<file path="src/rtl/counter_pkg.sv">
// rtl/counter_pkg.sv - shared state encoding and counter width for the tick measurement path
// Purpose: state encoding and default counter width used by clkscaler and tick_rate_meter.
// Ports: none (package).
package counter_pkg;

  // Default window-counter width, shared with clkscaler.
  localparam int CNT_WIDTH_DEF = 19;

  typedef enum logic [1:0] {
    ST_IDLE  = 2'd0,
    ST_ARMED = 2'd1,
    ST_COUNT = 2'd2
  } state_e;

endpackage

</file>
<file path="src/rtl/edge_rise_det.sv">
// rtl/edge_rise_det.sv - single-bit rising-edge detector
// Purpose: one-cycle delayed copy of a same-domain level and its rising-edge pulse.
// Ports:
//   clk    in  system clock
//   reset  in  asynchronous active-high reset
//   sig_i  in  level to watch
//   rise_o out high for the cycle in which sig_i is 1 and was 0 the cycle before
module edge_rise_det (
  input  logic clk,
  input  logic reset,
  input  logic sig_i,
  output logic rise_o
);

  logic sig_q;

  always_ff @(posedge clk or posedge reset) begin
    if (reset) begin
      sig_q <= 1'b0;
    end else begin
      sig_q <= sig_i;
    end
  end

  assign rise_o = sig_i & ~sig_q;

endmodule

</file>
<file path="src/rtl/tick_rate_meter.sv">
// rtl/tick_rate_meter.sv - counts inc_clk rising edges per ref_clk window
// Purpose: measures inc_clk rising edges between consecutive ref_clk rising edges and
//          delivers each completed window over a valid/ready handshake, with
//          saturation, tolerance check against exp_count, and a sticky overrun flag.
// Ports:
//   clk        in  system clock
//   reset      in  asynchronous active-high reset
//   enable     in  1 = measure, 0 = abort to IDLE
//   inc_clk    in  increment strobe level (rising edges counted)
//   ref_clk    in  reference tick level (rising edge = window boundary)
//   exp_count  in  expected edges per window, sampled when a window closes
//   meas_count out edges counted in the last completed window
//   meas_valid out result valid
//   meas_ready in  consumer accepts the result when valid && ready
//   sat        out result saturated at all-ones
//   in_range   out |meas_count - exp_count| <= TOL and not saturated
//   overrun    out sticky: an unaccepted result was overwritten
import counter_pkg::*;

module tick_rate_meter #(
  parameter int CNT_WIDTH = CNT_WIDTH_DEF,
  parameter int EXP_WIDTH = CNT_WIDTH_DEF,
  parameter int TOL       = 2
) (
  input  logic                 clk,
  input  logic                 reset,
  input  logic                 enable,
  input  logic                 inc_clk,
  input  logic                 ref_clk,
  input  logic [EXP_WIDTH-1:0] exp_count,
  output logic [CNT_WIDTH-1:0] meas_count,
  output logic                 meas_valid,
  input  logic                 meas_ready,
  output logic                 sat,
  output logic                 in_range,
  output logic                 overrun
);

  localparam logic [CNT_WIDTH:0]   TOL_V = (CNT_WIDTH+1)'(TOL);
  localparam logic [CNT_WIDTH-1:0] ONE   = CNT_WIDTH'(1);
  localparam logic [CNT_WIDTH-1:0] ZERO  = '0;

  logic inc_rise;
  logic ref_rise;

  edge_rise_det u_inc_det (
    .clk    (clk),
    .reset  (reset),
    .sig_i  (inc_clk),
    .rise_o (inc_rise)
  );

  edge_rise_det u_ref_det (
    .clk    (clk),
    .reset  (reset),
    .sig_i  (ref_clk),
    .rise_o (ref_rise)
  );

  state_e                 state_q, state_d;
  logic [CNT_WIDTH-1:0]   cnt_q, cnt_d;
  logic                   ovf_q, ovf_d;
  // Closing snapshot: held one cycle so the result appears the cycle after ref_rise.
  logic                   pend_q, pend_d;
  logic [CNT_WIDTH-1:0]   pend_cnt_q, pend_cnt_d;
  logic                   pend_sat_q, pend_sat_d;
  logic [EXP_WIDTH-1:0]   pend_exp_q, pend_exp_d;
  logic [CNT_WIDTH-1:0]   meas_count_q, meas_count_d;
  logic                   meas_valid_q, meas_valid_d;
  logic                   sat_q, sat_d;
  logic                   in_range_q, in_range_d;
  logic                   overrun_q, overrun_d;

  logic [CNT_WIDTH:0]     a_ext, b_ext, diff;
  logic [CNT_WIDTH-1:0]   restart_val;

  // One extra bit so the difference never wraps.
  assign a_ext = {1'b0, pend_cnt_q};
  assign b_ext = (CNT_WIDTH+1)'(pend_exp_q);
  assign diff  = (a_ext >= b_ext) ? (a_ext - b_ext) : (b_ext - a_ext);

  // An inc edge coinciding with the boundary belongs to the new window.
  assign restart_val = inc_rise ? ONE : ZERO;

  always_comb begin
    state_d      = state_q;
    cnt_d        = cnt_q;
    ovf_d        = ovf_q;
    pend_d       = 1'b0;
    pend_cnt_d   = pend_cnt_q;
    pend_sat_d   = pend_sat_q;
    pend_exp_d   = pend_exp_q;
    meas_count_d = meas_count_q;
    meas_valid_d = meas_valid_q;
    sat_d        = sat_q;
    in_range_d   = in_range_q;
    overrun_d    = overrun_q;

    // Result register; a new result wins over a same-cycle handshake.
    if (pend_q) begin
      meas_count_d = pend_cnt_q;
      sat_d        = pend_sat_q;
      in_range_d   = !pend_sat_q && (diff <= TOL_V);
      meas_valid_d = 1'b1;
      if (meas_valid_q && !meas_ready) begin
        overrun_d = 1'b1;
      end
    end else if (meas_valid_q && meas_ready) begin
      meas_valid_d = 1'b0;
    end

    case (state_q)
      ST_IDLE: begin
        cnt_d   = ZERO;
        ovf_d   = 1'b0;
        state_d = ST_ARMED;
      end
      ST_ARMED: begin
        cnt_d = ZERO;
        ovf_d = 1'b0;
        if (ref_rise) begin
          state_d = ST_COUNT;
          cnt_d   = restart_val;
        end
      end
      ST_COUNT: begin
        if (ref_rise) begin
          pend_d     = 1'b1;
          pend_cnt_d = cnt_q;
          pend_sat_d = ovf_q;
          pend_exp_d = exp_count;
          cnt_d      = restart_val;
          ovf_d      = 1'b0;
        end else if (inc_rise) begin
          if (&cnt_q) begin
            ovf_d = 1'b1;
          end else begin
            cnt_d = cnt_q + ONE;
          end
        end
      end
      default: state_d = ST_IDLE;
    endcase

    // Abort: everything but meas_count returns to its idle value.
    if (!enable) begin
      state_d      = ST_IDLE;
      cnt_d        = ZERO;
      ovf_d        = 1'b0;
      pend_d       = 1'b0;
      meas_valid_d = 1'b0;
      sat_d        = 1'b0;
      in_range_d   = 1'b0;
      overrun_d    = 1'b0;
    end
  end

  always_ff @(posedge clk or posedge reset) begin
    if (reset) begin
      state_q      <= ST_IDLE;
      cnt_q        <= '0;
      ovf_q        <= 1'b0;
      pend_q       <= 1'b0;
      pend_cnt_q   <= '0;
      pend_sat_q   <= 1'b0;
      pend_exp_q   <= '0;
      meas_count_q <= '0;
      meas_valid_q <= 1'b0;
      sat_q        <= 1'b0;
      in_range_q   <= 1'b0;
      overrun_q    <= 1'b0;
    end else begin
      state_q      <= state_d;
      cnt_q        <= cnt_d;
      ovf_q        <= ovf_d;
      pend_q       <= pend_d;
      pend_cnt_q   <= pend_cnt_d;
      pend_sat_q   <= pend_sat_d;
      pend_exp_q   <= pend_exp_d;
      meas_count_q <= meas_count_d;
      meas_valid_q <= meas_valid_d;
      sat_q        <= sat_d;
      in_range_q   <= in_range_d;
      overrun_q    <= overrun_d;
    end
  end

  assign meas_count = meas_count_q;
  assign meas_valid = meas_valid_q;
  assign sat        = sat_q;
  assign in_range   = in_range_q;
  assign overrun    = overrun_q;

endmodule

</file>
<file path="config.mk">
export PLATFORM = ihp-sg13g2
export DESIGN_NAME = tick_rate_meter
export DESIGN_NICKNAME = d
export VERILOG_FILES = /design/src/rtl/counter_pkg.sv /design/src/rtl/edge_rise_det.sv /design/src/rtl/tick_rate_meter.sv
export SDC_FILE = /design/constraint.sdc
export NUM_CORES = 1
export LEC_CHECK = 0
export BUFFER_PORTS_ARGS = -buffer_cell sg13g2_buf_2
export CORE_ASPECT_RATIO = 1.2
export CORE_MARGIN = 22
export CORE_UTILIZATION = 50
export CTS_CLUSTER_DIAMETER = 100
export DETAILED_ROUTE_END_ITERATION = 8
export GPL_TIMING_DRIVEN = 1
export PLACE_DENSITY = 0.69
export SYNTH_ARGS = -nofsm -noshare
export SYNTH_HDL_FRONTEND = slang
export SYNTH_SLANG_ARGS = --single-unit
</file>
<file path="constraint.sdc">
create_clock -name clk -period 2.88 [get_ports clk]
set_input_delay 0.72 -clock clk [delete_from_list [all_inputs] [get_ports clk]]
set_output_delay 0.72 -clock clk [all_outputs]
set_load 0.01 [all_outputs]
</file>
---- Word level (Yosys, flattened, before mapping) ----
Cells that the tools add are included.
cells by class
  $add $sub $neg .......................... 3
  $lt $le $gt $ge ......................... 2
  equal/unequal tests ..................... 12
  multiplexer cells ....................... 29
  bitwise operators ....................... 4
  reduce and logical (&&, ||, !) cells .... 13
operator list
  operator                 number
  $mux W19                 4
  $pmux W19 S3             1
  $sub A19 B19 Y20         2
  $le A20 B2 Y1 const B    1
  $mux W20                 1
  $add A19 B1 Y19 const B  1
  $ge A19 B19 Y1           1
  $mux W1                  19
  $reduce_and A19 Y1       1
  $ne A4 B4 Y1 const B     3
  $pmux W2 S3              1
  $reduce_and A2 Y1        3
  $reduce_and A3 Y1        2
  $mux W2                  2
  $ne A2 B1 Y1 const B     2
  $ne A4 B1 Y1 const B     1
  $logic_and A1 B1 Y1      3
  $ne A3 B1 Y1 const B     1
  $ne A3 B2 Y1 const B     1
  $ne A3 B3 Y1 const B     1
  $and A1 B1 Y1            2
  $eq A2 B1 Y1 const B     1
  $eq A2 B2 Y1 const B     1
  $logic_not A1 Y1         2
  other kinds (5)          6
storage, ports and cells
  flip-flop bits (word level) ............. 87
  bits of input ports ..................... 25
  output and inout port bits .............. 23
  word-level logic and storage cells ...... 77

---- Depth between registers and ports, before layout ----
Gate-level depths: netlist of run 1.
  word-level depth ........................ 6
  mapped depth ............................ 16
  gate-level depth less buffers ........... 11

---- Hierarchy ----
A second synthesis of run 1 with hierarchy kept.
second synthesis, totals
  cells, all modules ...................... 726
  area, all modules ....................... 11055.0 sq um
by module, submodules not included
  module           times used  cells each  area an instance (sq um)
  tick_rate_meter  1           720         10920.8
  edge_rise_det    2           3           67.1

---- Worst setup path after synthesis of run 1 ----
No wires, ideal clock.
  kind .................................... register to register
  start ................................... register cnt_q[0]
  end ..................................... register cnt_q[15]
  setup time .............................. 122 ps
  arrival time ............................ 1973 ps
  setup slack ............................. 785 ps
  stages on the path, launching flop included .. 17
  path buffers ............................ 5
  cells stage by stage .................... dfrbpq_1 > buf_8 > and4_1 > buf_4 > and4_1 > and2_1 > buf_4 > and4_1 > buf_4 > and4_2 > nand4_1 > o21ai_1 > nor2b_2 > buf_8 > nand2b_1 > xor2_1 > nor2_1
on the way
  word-level cells in the longest chain between the ends .. 6
RTL lines
  element                 RTL line                source
  start, declared         tick_rate_meter.sv:61   logic [CNT_WIDTH-1:0] cnt_q, cnt_d;
  start signal, assigned  tick_rate_meter.sv:174  cnt_q <= cnt_d;
  $add A19 B1 Y19         tick_rate_meter.sv:138  cnt_d = cnt_q + ONE;
  $mux W19                tick_rate_meter.sv:135  if (&cnt_q) begin
  $mux W19                tick_rate_meter.sv:134  end else if (inc_rise) begin
  $mux W19                tick_rate_meter.sv:127  if (ref_rise) begin
  $pmux W19 S3            tick_rate_meter.sv:112  case (state_q)
  $mux W19                tick_rate_meter.sv:146  if (!enable) begin
Several ways; a longest one is shown, not always the timed one. The select of a mux whose other input is x is not followed.
A chain may end at the register's enable or synchronous reset.

---- Worst setup path in the final report of run 1 ----
  start ................................... register pend_cnt_q[13]
  end ..................................... register in_range_q, in the netlist in_range
on the way
  word-level cells in the longest chain between the ends .. 6
RTL lines
  element                                                    RTL line                source
  start, declared                                            tick_rate_meter.sv:65   logic [CNT_WIDTH-1:0] pend_cnt_q, pend_cnt_d;
  start signal, assigned                                     tick_rate_meter.sv:177  pend_cnt_q <= pend_cnt_d;
  $sub A19 B19 Y20 / $ge A19 B19 Y1 (equally long branches)  tick_rate_meter.sv:80   assign diff = (a_ext >= b_ext) ? (a_ext - b_ext) : (b_ext - a_ext);
  $mux W20 *                                                 tick_rate_meter.sv:80
  $le A20 B2 Y1 *                                            tick_rate_meter.sv:103  in_range_d = !pend_sat_q && (diff <= TOL_V);
  $logic_and A1 B1 Y1 *                                      tick_rate_meter.sv:103
  $mux W1 *                                                  tick_rate_meter.sv:100  if (pend_q) begin
  $mux W1 *                                                  tick_rate_meter.sv:146
  end signal, assigned                                       tick_rate_meter.sv:183  in_range_q <= in_range_d;
  end, declared                                              tick_rate_meter.sv:71   logic in_range_q, in_range_d;
Mark *: on every way between the ends. The rest lies on a longest branch, timed or not. The select of a mux whose other input is x is not followed.

==> out/qor.csv, run 1 <==
metric;value;unit
sequential share of the synthesized area;38.69;%
Slew HR;80.51;%
fmax;380.6;MHz
initial core utilization;51.27;%
max-fanout violation count;1;
kind of critical path;reg2reg;
Synth Instances;761;
vias in the first global route;5688;
Post-CTS Setup Bufs;0;
top_reg_cell synth;dfrbpq_1;
core area;0.02149;sq mm
Least-Margin Pin Slew;0.4887;ns
DRC viols;0;
worst-path cell chain;xor2_1 > nor4_1 > and2_1 > a22oi_1 > nand4_1 > buf_1 > a221oi_1 > or3_1 > nand4_1 > nor4_2 > nand4_1 > o21ai_1;
max-slew violation count;0;
synthesized cell area;0.01102;sq mm
average instance area after synthesis;14.48;sq um
final layout net count;841;
Final GP Congestion;0.5933;
Netlist cell types;35;
CP Capture Type;flip-flop;
CTS root buf;buf_8;
P&R area growth vs syn;9.223;%
hpwl dp;18.58;mm
CTS Sinks;87;
drt total wl;23.25;mm
Pwr Total;0.004292;W
full die area;0.03709;sq mm
Setup WS pre-CTS;0.3543;ns
routed length per placed instance;28.25;um
DR iter-0 viols;446;
Critical Path RT;3.04;ns
Via-to-Cell Ratio;7.165;
Synthesized Nets;786;
cts repair resizes;0;
CTS tree;built;
register bit total from synthesis;87;
Ports;48;
Chip Width;179.5;um
CP most frequent cell;nand4_1;
via count;5897;
worst hold path class;reg2reg;
post-route setup TNS;0;ns
Worst EP arrival;2.78;ns
Final min period;2.627;ns
crit-path max cell delay;0.42;ns
worst-skew pair later-pin latency;0.30;ns
first-pass GRT wire length;36.68;mm
Clock H-tree levels;4;
die height;206.6;um
Final Hold Violating Endpoints;0;
total gr overflow;0;
failing checks;fanout limit;
Clock Skew;0.01075;ns
final setup violation count;0;
CTS buffer count;17;
status;finished with violations;
PD cells;356.6;mW/mm^2
drt pass-1 iters;5;
Clk pin slew, worst setup/hold paths;0.03;ns
fraction of final layout cells sized beyond drive strength 1;8.991;%
# hold bufs at CTS;0;
Top delay family on crit path;simple AND/OR/NAND/NOR gates;
Leak Pwr;658.8;nW
port buffer count;47;
crit path launch type;flip-flop;
Final Cycle Share;91.22;%
overall routing resource usage;8.563;%
Tapcells;0;
worst-path fanout max;8;
largest net degree at the start of global routing;17;
initial antenna violation count;0;
Setup WS post-layout;0.2527;ns
Core Rows;42;
clk buf depth;2;
Bufs and invs on worst path;1;
Syn. warnings;1;
filler instances;1179;
Max IR drop VDD;0.003573;V
n_diodes;0;
crit path max-delay cell type;nand4_1;
RSZ-0062 raised after global routing;no;
post-route ant nets;0;
MaxCap Viol Count;0;
metal layers:
metal / share of wire [%] / global-route usage, % / wire (um)
Metal2: 53 / 22.82 / 12250
Metal3: 40 / 11.98 / 9410
Metal4: 6.8 / 0.7469 / 1571
Metal5: 0.065 / 0 / 15
placed cells by master, fill, tap and decap left out, types with 31 or more instances in the layout:
| cell | n |
|---|---|
| a21oi_1 | 48 |
| a221oi_1 | 31 |
| buf_1 | 41 |
| buf_2 | 49 |
| dfrbpq_1 | 87 |
| inv_1 | 42 |
| mux2_1 | 42 |
| nand2_1 | 74 |
| nand2b_1 | 34 |
| nor2_1 | 47 |
| nor2b_1 | 35 |
| o21ai_1 | 104 |
cells by family (layout without fill, tap and decap cells):
| group | after synthesis | after routing | share of synthesized area (%) |
|---|---|---|---|
| compound gates | 205 | 205 | 19.05 |
| simple gates | 318 | 318 | 26.05 |
| xor+xnor | 21 | 21 | 2.767 |
| buf+inv | 88 | 150 | 6.522 |
| flops | 87 | 87 | 38.69 |
| mux | 42 | 42 | 6.917 |
worst reg2reg max path: stages (launching register included):
cell,delay [ns]
dfrbpq_1,0.24
xor2_1,0.33
nor4_1,0.15
and2_1,0.11
a22oi_1,0.14
nand4_1,0.42
buf_1,0.24
a221oi_1,0.21
or3_1,0.13
nand4_1,0.14
nor4_2,0.17
nand4_1,0.15
o21ai_1,0.06
registers in the layout, summed over array words and instances (netlist names):
register and flops:
u_ref_det.sig_q 1, in_range 1, cnt_q 19, pend_sat_q 1, meas_valid 1, u_inc_det.sig_q 1, overrun 1, meas_count 19
state_q 2, sat 1, ovf_q 1, pend_cnt_q 19, pend_q 1, pend_exp_q 19
area by class of cell:
type	count	area, sq um	area share [%]
clock buffers	17	749.3	6.227
clock inverters	9	48.99	0.4071
inverters	33	179.6	1.493
multi-input cells	586	6037	50.17
flip-flops and latches	87	4262	35.42
repair buffers	91	756.6	6.288
synth_stat cells (10+ instances only):
master / number / area share [%]
nand3_1: 29 / 2.4
xor2_1: 16 / 2.1
a21oi_1: 48 / 4.0
and2_1: 12 / 0.99
nand4_1: 10 / 0.99
inv_1: 33 / 1.6
nor4_1: 14 / 1.4
nor2_1: 47 / 3.1
nor2b_1: 35 / 2.9
buf_1: 31 / 2.0
or2_1: 10 / 0.82
buf_2: 13 / 1.1
nor3_1: 20 / 1.6
a21o_1: 15 / 1.7
nand2b_1: 34 / 2.8
dfrbpq_1: 87 / 39
nand2_1: 74 / 4.9
mux2_1: 42 / 6.9
o21ai_1: 104 / 8.6
a221oi_1: 31 / 4.1
worst paths after layout:
kind | start | end | slack, ns | cells past startpoint
setup / recovery | pend_cnt_q[13]$_DFFE_PP0P_ | in_range$_DFFE_PP0P_ | 0.25 | 12
setup reg to reg | pend_cnt_q[13]$_DFFE_PP0P_ | in_range$_DFFE_PP0P_ | 0.25 | 12
hold reg to reg | overrun$_DFFE_PP0P_ | overrun$_DFFE_PP0P_ | 0.29 | 2
max in group asynchronous | reset | pend_cnt_q[16]$_DFFE_PP0P_ | 1.50 | 5
min in group asynchronous | reset | pend_cnt_q[0]$_DFFE_PP0P_ | 0.76 | 2
hold / removal | overrun$_DFFE_PP0P_ | overrun$_DFFE_PP0P_ | 0.29 | 2
through the flow:
stage	hold WS (ns)	utilization, %	cell area (sq um)	std cells
CTS	0.2930	55.99	12030	823
detailed placement	0.2852	52.28	11230	797
global route	0.3130	55.99	12030	823
finish	0.2879	55.99	12030	823
floorplan	0.2795	-	11020	761
global placement	0.2709	52.28	11230	797
power breakdown:
part / internal, W / switching, W / total [W]
clock: 0.000840 / 0.000382 / 0.00122
combinational: 0.000453 / 0.000724 / 0.00118
sequential: 0.00180 / 0.0000970 / 0.00189
total: 0.00309 / 0.00120 / 0.00429
(Power assumes the default switching activity.)
==> run 2, diff against run 1 <==
--- a/config.mk
+++ b/config.mk
@@ -6,13 +6,15 @@
 export NUM_CORES = 1
 export LEC_CHECK = 0
 export BUFFER_PORTS_ARGS = -buffer_cell sg13g2_buf_2
+export CELL_PAD_IN_SITES_DETAIL_PLACEMENT = 0
+export CELL_PAD_IN_SITES_GLOBAL_PLACEMENT = 1
 export CORE_ASPECT_RATIO = 1.2
 export CORE_MARGIN = 22
-export CORE_UTILIZATION = 50
+export CORE_UTILIZATION = 48
 export CTS_CLUSTER_DIAMETER = 100
 export DETAILED_ROUTE_END_ITERATION = 8
 export GPL_TIMING_DRIVEN = 1
-export PLACE_DENSITY = 0.69
+export PLACE_DENSITY = 0.88
 export SYNTH_ARGS = -nofsm -noshare
 export SYNTH_HDL_FRONTEND = slang
 export SYNTH_SLANG_ARGS = --single-unit
==> out/qor.csv, run 2 (same netlist as run 1, synthesis figures left out) <==
metric;value;unit;change
first-pass GRT wire length;37.35;mm;was 36.68 mm
R2R Setup Slk;0.26;ns;was 0.25 ns
max-slew violation count;0;;unchanged
Final Util;54.06;%;was 55.99%
via count;5842;;was 5,897
PD cells;355.3;mW/mm^2;was 356.6 mW/mm^2
r2r startpoint;cnt_q[0]$_DFFE_PP0P_;;was pend_cnt_q[13]$_DFFE_PP0P_
CTS buffer count;17;;unchanged
full die area;0.03828;sq mm;was 0.03709 sq mm
largest net degree at the start of global routing;17;;unchanged
worst hold path class;reg2reg;;unchanged
Final min period;2.615;ns;was 2.627 ns
P&R area growth vs syn;9.882;%;was 9.223%
Leak Pwr;705.8;nW;was 658.8 nW
status;finished with violations;;unchanged
DRC viols;0;;unchanged
worst-skew pair later-pin latency;0.30;ns;about the same
failing checks;fanout limit;;unchanged
Reg2Reg Capture Point;cnt_q[9]$_DFFE_PP0P_;;was in_range$_DFFE_PP0P_
WL Metal3;9.606;mm;was 9.410 mm
fraction of final layout cells sized beyond drive strength 1;8.884;%;was 8.991%
initial antenna violation count;0;;unchanged
# hold bufs at CTS;0;;unchanged
reg2reg path depth;13;;was 12
Clk pin slew, worst setup/hold paths;0.03;ns;about the same
DR iter-0 viols;366;;was 446
drt pass-1 iters;5;;unchanged
total gr overflow;0;;unchanged
CP Capture Type;flip-flop;;unchanged
hpwl dp;19.14;mm;was 18.58 mm
CTS Sinks;87;;unchanged
Post-CTS Setup Bufs;0;;unchanged
Final GP Congestion;0.5912;;was 0.5933
DRT Metal2 WL;12.31;mm;was 12.25 mm
Core Rows;43;;was 42
drt total wl;23.56;mm;was 23.25 mm
overall routing resource usage;8.278;%;was 8.563%
Ports;48;;unchanged
post-route setup TNS;0;ns;unchanged
clk buf depth;2;;unchanged
fmax;382.4;MHz;was 380.6 MHz
port buffer count;47;;unchanged
core area;0.02239;sq mm;was 0.02149 sq mm
multi-input logic area;0.006037;sq mm;unchanged
worst setup path start;cnt_q[0]$_DFFE_PP0P_;;was pend_cnt_q[13]$_DFFE_PP0P_
RSZ-0062 raised after global routing;no;;unchanged
crit path launch type;flip-flop;;unchanged
post-route ant nets;0;;unchanged
MaxCap Viol Count;0;;unchanged
Via-to-Cell Ratio;7.013;;was 7.165
kind of critical path;reg2reg;;unchanged
die height;210.0;um;was 206.6 um
filler instances;1267;;was 1,179
final layout net count;851;;was 841
Clock H-tree levels;4;;unchanged
Worst EP arrival;2.78;ns;about the same
CTS root buf;buf_8;;unchanged
n_diodes;0;;unchanged
max-fanout violation count;1;;unchanged
Final Hold Violating Endpoints;0;;unchanged
Critical Path RT;3.05;ns;was 3.04 ns
final setup violation count;0;;unchanged
Max IR drop VDD;0.01792;V;was 0.003573 V
worst-path fanout max;8;;unchanged
Least-Margin Pin Slew;0.4661;ns;was 0.4887 ns
CTS tree;built;;unchanged
Slew HR;81.41;%;was 80.51%
most common cell after layout, fill and taps aside;o21ai_1;;unchanged
vias in the first global route;5754;;was 5,688
Tapcells;0;;unchanged
crit path to;cnt_q[9]$_DFFE_PP0P_;;was in_range$_DFFE_PP0P_
cts repair resizes;0;;unchanged
routed length on Metal4;1.635;mm;was 1.571 mm
most frequent cells in the layout;o21ai_1, dfrbpq_1, nand2_1;;unchanged
Clock Skew;0.006633;ns;was 0.01075 ns
initial core utilization;49.20;%;was 51.27%
routed length per placed instance;28.28;um;was 28.25 um
storage element area;0.004262;sq mm;unchanged
Chip Width;182.3;um;was 179.5 um
Final Cycle Share;90.80;%;was 91.22%
-- run 2: cell types whose count changed in the layout (fill, tap and decap cells not counted) --
cell,change
buf_1,+10
-- run 2: critical path, stage by stage, from the launching register on --
cell      delay, ns
dfrbpq_1       0.29
and4_1         0.26
and4_1         0.21
and2_1         0.17
and4_1         0.27
and4_2         0.24
nand4_1        0.17
o21ai_1        0.11
nor2b_2        0.13
buf_1          0.18
nor2_1         0.15
buf_1          0.17
nand3_1        0.08
o21ai_1        0.06
-- run 2: through the flow --
step	hold WS [ns]	setup WS (ns)	instances	instance area (sq um)	total power, W
6_report	0.2889	0.2649	833	12110	0.004301
5_1_grt	0.3216	0.06253	833	12110	0.004474
4_1_cts	0.2926	0.2738	833	12110	0.004293
3_5_place_dp	0.2828	0.3076	807	11310	0.003066
3_3_place_gp	0.2720	0.3524	807	11310	0.003054
2_1_floorplan	0.2795	0.4474	761	11020	0.002779
-- run 2: worst min path at each step --
stage                            endpoint  cells after the start             startpoint
finish                overrun$_DFFE_PP0P_                      2    overrun$_DFFE_PP0P_
global route          overrun$_DFFE_PP0P_                      2    overrun$_DFFE_PP0P_
CTS                   overrun$_DFFE_PP0P_                      2    overrun$_DFFE_PP0P_
detailed placement    overrun$_DFFE_PP0P_                      2    overrun$_DFFE_PP0P_
global placement      overrun$_DFFE_PP0P_                      2    overrun$_DFFE_PP0P_
floorplan           cnt_q[18]$_DFFE_PP0P_                      2  cnt_q[18]$_DFFE_PP0P_
-- run 2: metal layers --
metal,track usage [%],share of wire [%],up-vias
Metal2,22.08,52,2663
Metal4,0.4551,6.9,4
Metal5,0,0.042,-
Metal3,11.81,41,266
Metal1,-,-,2909
-- run 2: final cells by class --
class	count	share of cell area [%]
timing repair buffer	101	6.850
clock buffer	17	6.190
sequential	87	35.21
multi-input combinational	586	49.87
inverter	33	1.484
clock inverter	9	0.4047
-- run 2: report_power, final --
group	total (W)	internal, W	switching (W)
clock network	0.00122	0.000840	0.000378
registers	0.00189	0.00180	0.0000961
logic	0.00119	0.000463	0.000728
total	0.00430	0.00310	0.00120
==> run 3, diff against run 2 <==
==> constraint.sdc (replaced) <==
create_clock -name clk -period 2.45 [get_ports clk]
set_input_delay 0.6125 -clock clk [delete_from_list [all_inputs] [get_ports clk]]
set_output_delay 0.6125 -clock clk [all_outputs]
set_load 0.01 [all_outputs]
==> out/qor.csv, run 3 (same netlist as run 1, synthesis figures left out) <==
metric;value;unit;change
routed length per placed instance;27.86;um;was 28.28 um
total gr overflow;0;;unchanged
Setup WS post-layout;0.07830;ns;was 0.2649 ns
drt pass-1 iters;5;;unchanged
Chip Width;182.3;um;unchanged
kind of critical path;reg2reg;;unchanged
CTS buffer count;17;;unchanged
Hold Slack;0.3038;ns;was 0.2889 ns
P&R area growth vs syn;14.43;%;was 9.882%
initial core utilization;49.20;%;unchanged
Final Hold Violating Endpoints;0;;unchanged
Least-Margin Pin Slew;0.4011;ns;was 0.4661 ns
Via-to-Cell Ratio;6.925;;was 7.013
Setup WS pre-CTS;0.0007720;ns;was 0.3076 ns
worst-skew pair later-pin latency;0.30;ns;about the same
DRC viols;0;;unchanged
worst-path fanout max;8;;unchanged
clk buf depth;2;;unchanged
Final min period;2.372;ns;was 2.615 ns
Slew HR;84.00;%;was 81.41%
Post-Layout Cell Count;895;;was 833
Tapcells;0;;unchanged
hpwl dp;19.73;mm;was 19.14 mm
DR iter-0 viols;501;;was 366
Leak Pwr;677.7;nW;was 705.8 nW
CTS Sinks;87;;unchanged
MaxCap Viol Count;0;;unchanged
status;finished with violations;;unchanged
initial antenna violation count;0;;unchanged
largest net degree at the start of global routing;17;;unchanged
full die area;0.03828;sq mm;unchanged
Clk pin slew, worst setup/hold paths;0.03;ns;about the same
PD cells;411.6;mW/mm^2;was 355.3 mW/mm^2
overall routing resource usage;8.541;%;was 8.278%
final setup violation count;0;;unchanged
first-pass GRT wire length;37.98;mm;was 37.35 mm
filler instances;1241;;was 1,267
CTS root buf;buf_8;;unchanged
worst hold path class;reg2reg;;unchanged
post-route setup TNS;0;ns;unchanged
# hold bufs at CTS;0;;unchanged
Final GP Congestion;0.5515;;was 0.5912
Clock H-tree levels;4;;unchanged
Clock Skew;0.008429;ns;was 0.006633 ns
port buffer count;47;;unchanged
vias in the first global route;5695;;was 5,754
fmax;421.6;MHz;was 382.4 MHz
CTS tree;built;;unchanged
most frequent cells in the layout;buf_1, o21ai_1, dfrbpq_1;;was o21ai_1, dfrbpq_1, nand2_1
die height;210.0;um;unchanged
via count;6198;;was 5,842
core area;0.02239;sq mm;unchanged
post-route ant nets;0;;unchanged
drt total wl;24.93;mm;was 23.56 mm
RSZ-0062 raised after global routing;yes;;was no
max-slew violation count;0;;unchanged
Final Cycle Share;96.80;%;was 90.80%
Worst EP arrival;2.54;ns;was 2.78 ns
Max IR drop VDD;0.003277;V;was 0.01792 V
Pwr Total;0.005189;W;was 0.004301 W
Placed Instances;818;;was 807
Core Rows;43;;unchanged
CP Capture Type;flip-flop;;unchanged
fraction of final layout cells sized beyond drive strength 1;9.721;%;was 8.884%
n_diodes;0;;unchanged
Ports;48;;unchanged
max-fanout violation count;1;;unchanged
failing checks;fanout limit;;unchanged
Critical Path RT;2.62;ns;was 3.05 ns
final layout net count;913;;was 851
crit path launch type;flip-flop;;unchanged
most common cell after layout, fill and taps aside;buf_1;;was o21ai_1
run 3: path summary, 6_finish.rpt:
kind	from	to	slack, ns	depth (start not counted)
min	overrun$_DFFE_PP0P_	overrun$_DFFE_PP0P_	0.30	2
max	cnt_q[2]$_DFFE_PP0P_	cnt_q[2]$_DFFE_PP0P_	0.08	12
min in group asynchronous	reset	cnt_q[16]$_DFFE_PP0P_	0.60	2
min reg2reg	overrun$_DFFE_PP0P_	overrun$_DFFE_PP0P_	0.30	2
max reg2reg	cnt_q[2]$_DFFE_PP0P_	cnt_q[2]$_DFFE_PP0P_	0.08	12
max in group asynchronous	reset	pend_exp_q[15]$_DFFE_PP0P_	1.19	5
run 3: routing by layer:
layer | GRT usage, % | wire, um | vias up
Metal1 | - | - | 3022
Metal2 | 22.67 | 12900 | 2854
Metal3 | 12.14 | 10020 | 316
Metal4 | 0.6418 | 1987 | 6
Metal5 | 0 | 24 | -
run 3: timing repair:
item,CTS,global route
setup endpoints to repair,0,16
gates resized for setup,0,14
setup buffers,0,51
run 3: worst max-delay path, stage by stage (launching register included):
cell and delay [ns]:
dfrbpq_1 0.24, and4_2 0.25, and4_1 0.21, and2_1 0.16, and4_1 0.25, and4_2 0.24, nand4_1 0.16, o21ai_1 0.12
nor2b_2 0.21, buf_2 0.17, nor3_1 0.06, a21oi_1 0.10, o21ai_1 0.08
run 3: stage by stage:
| step | instance area, sq um | util, % |
|---|---|---|
| finish | 12610 | 56.30 |
| global placement | 11380 | 50.82 |
| floorplan | 11020 | - |
| detailed placement | 11380 | 50.82 |
| CTS | 12180 | 54.39 |
| global route | 12610 | 56.30 |
run 3: power breakdown:
part	internal [W]	total, W	switching (W)
clock network	0.000987	0.00144	0.000450
registers	0.00211	0.00223	0.000116
logic	0.000619	0.00152	0.000905
run 3: final cells by class:
class | count | area (sq um) | share of cell area (%)
Sequential cell | 87 | 4264 | 33.82
Clock inverter | 9 | 48.99 | 0.3886
Timing Repair Buffer | 163 | 1288 | 10.22
Inverter | 33 | 179.6 | 1.425
Clock buffer | 17 | 749.3 | 5.944
Multi-Input combinational cell | 586 | 6076 | 48.20
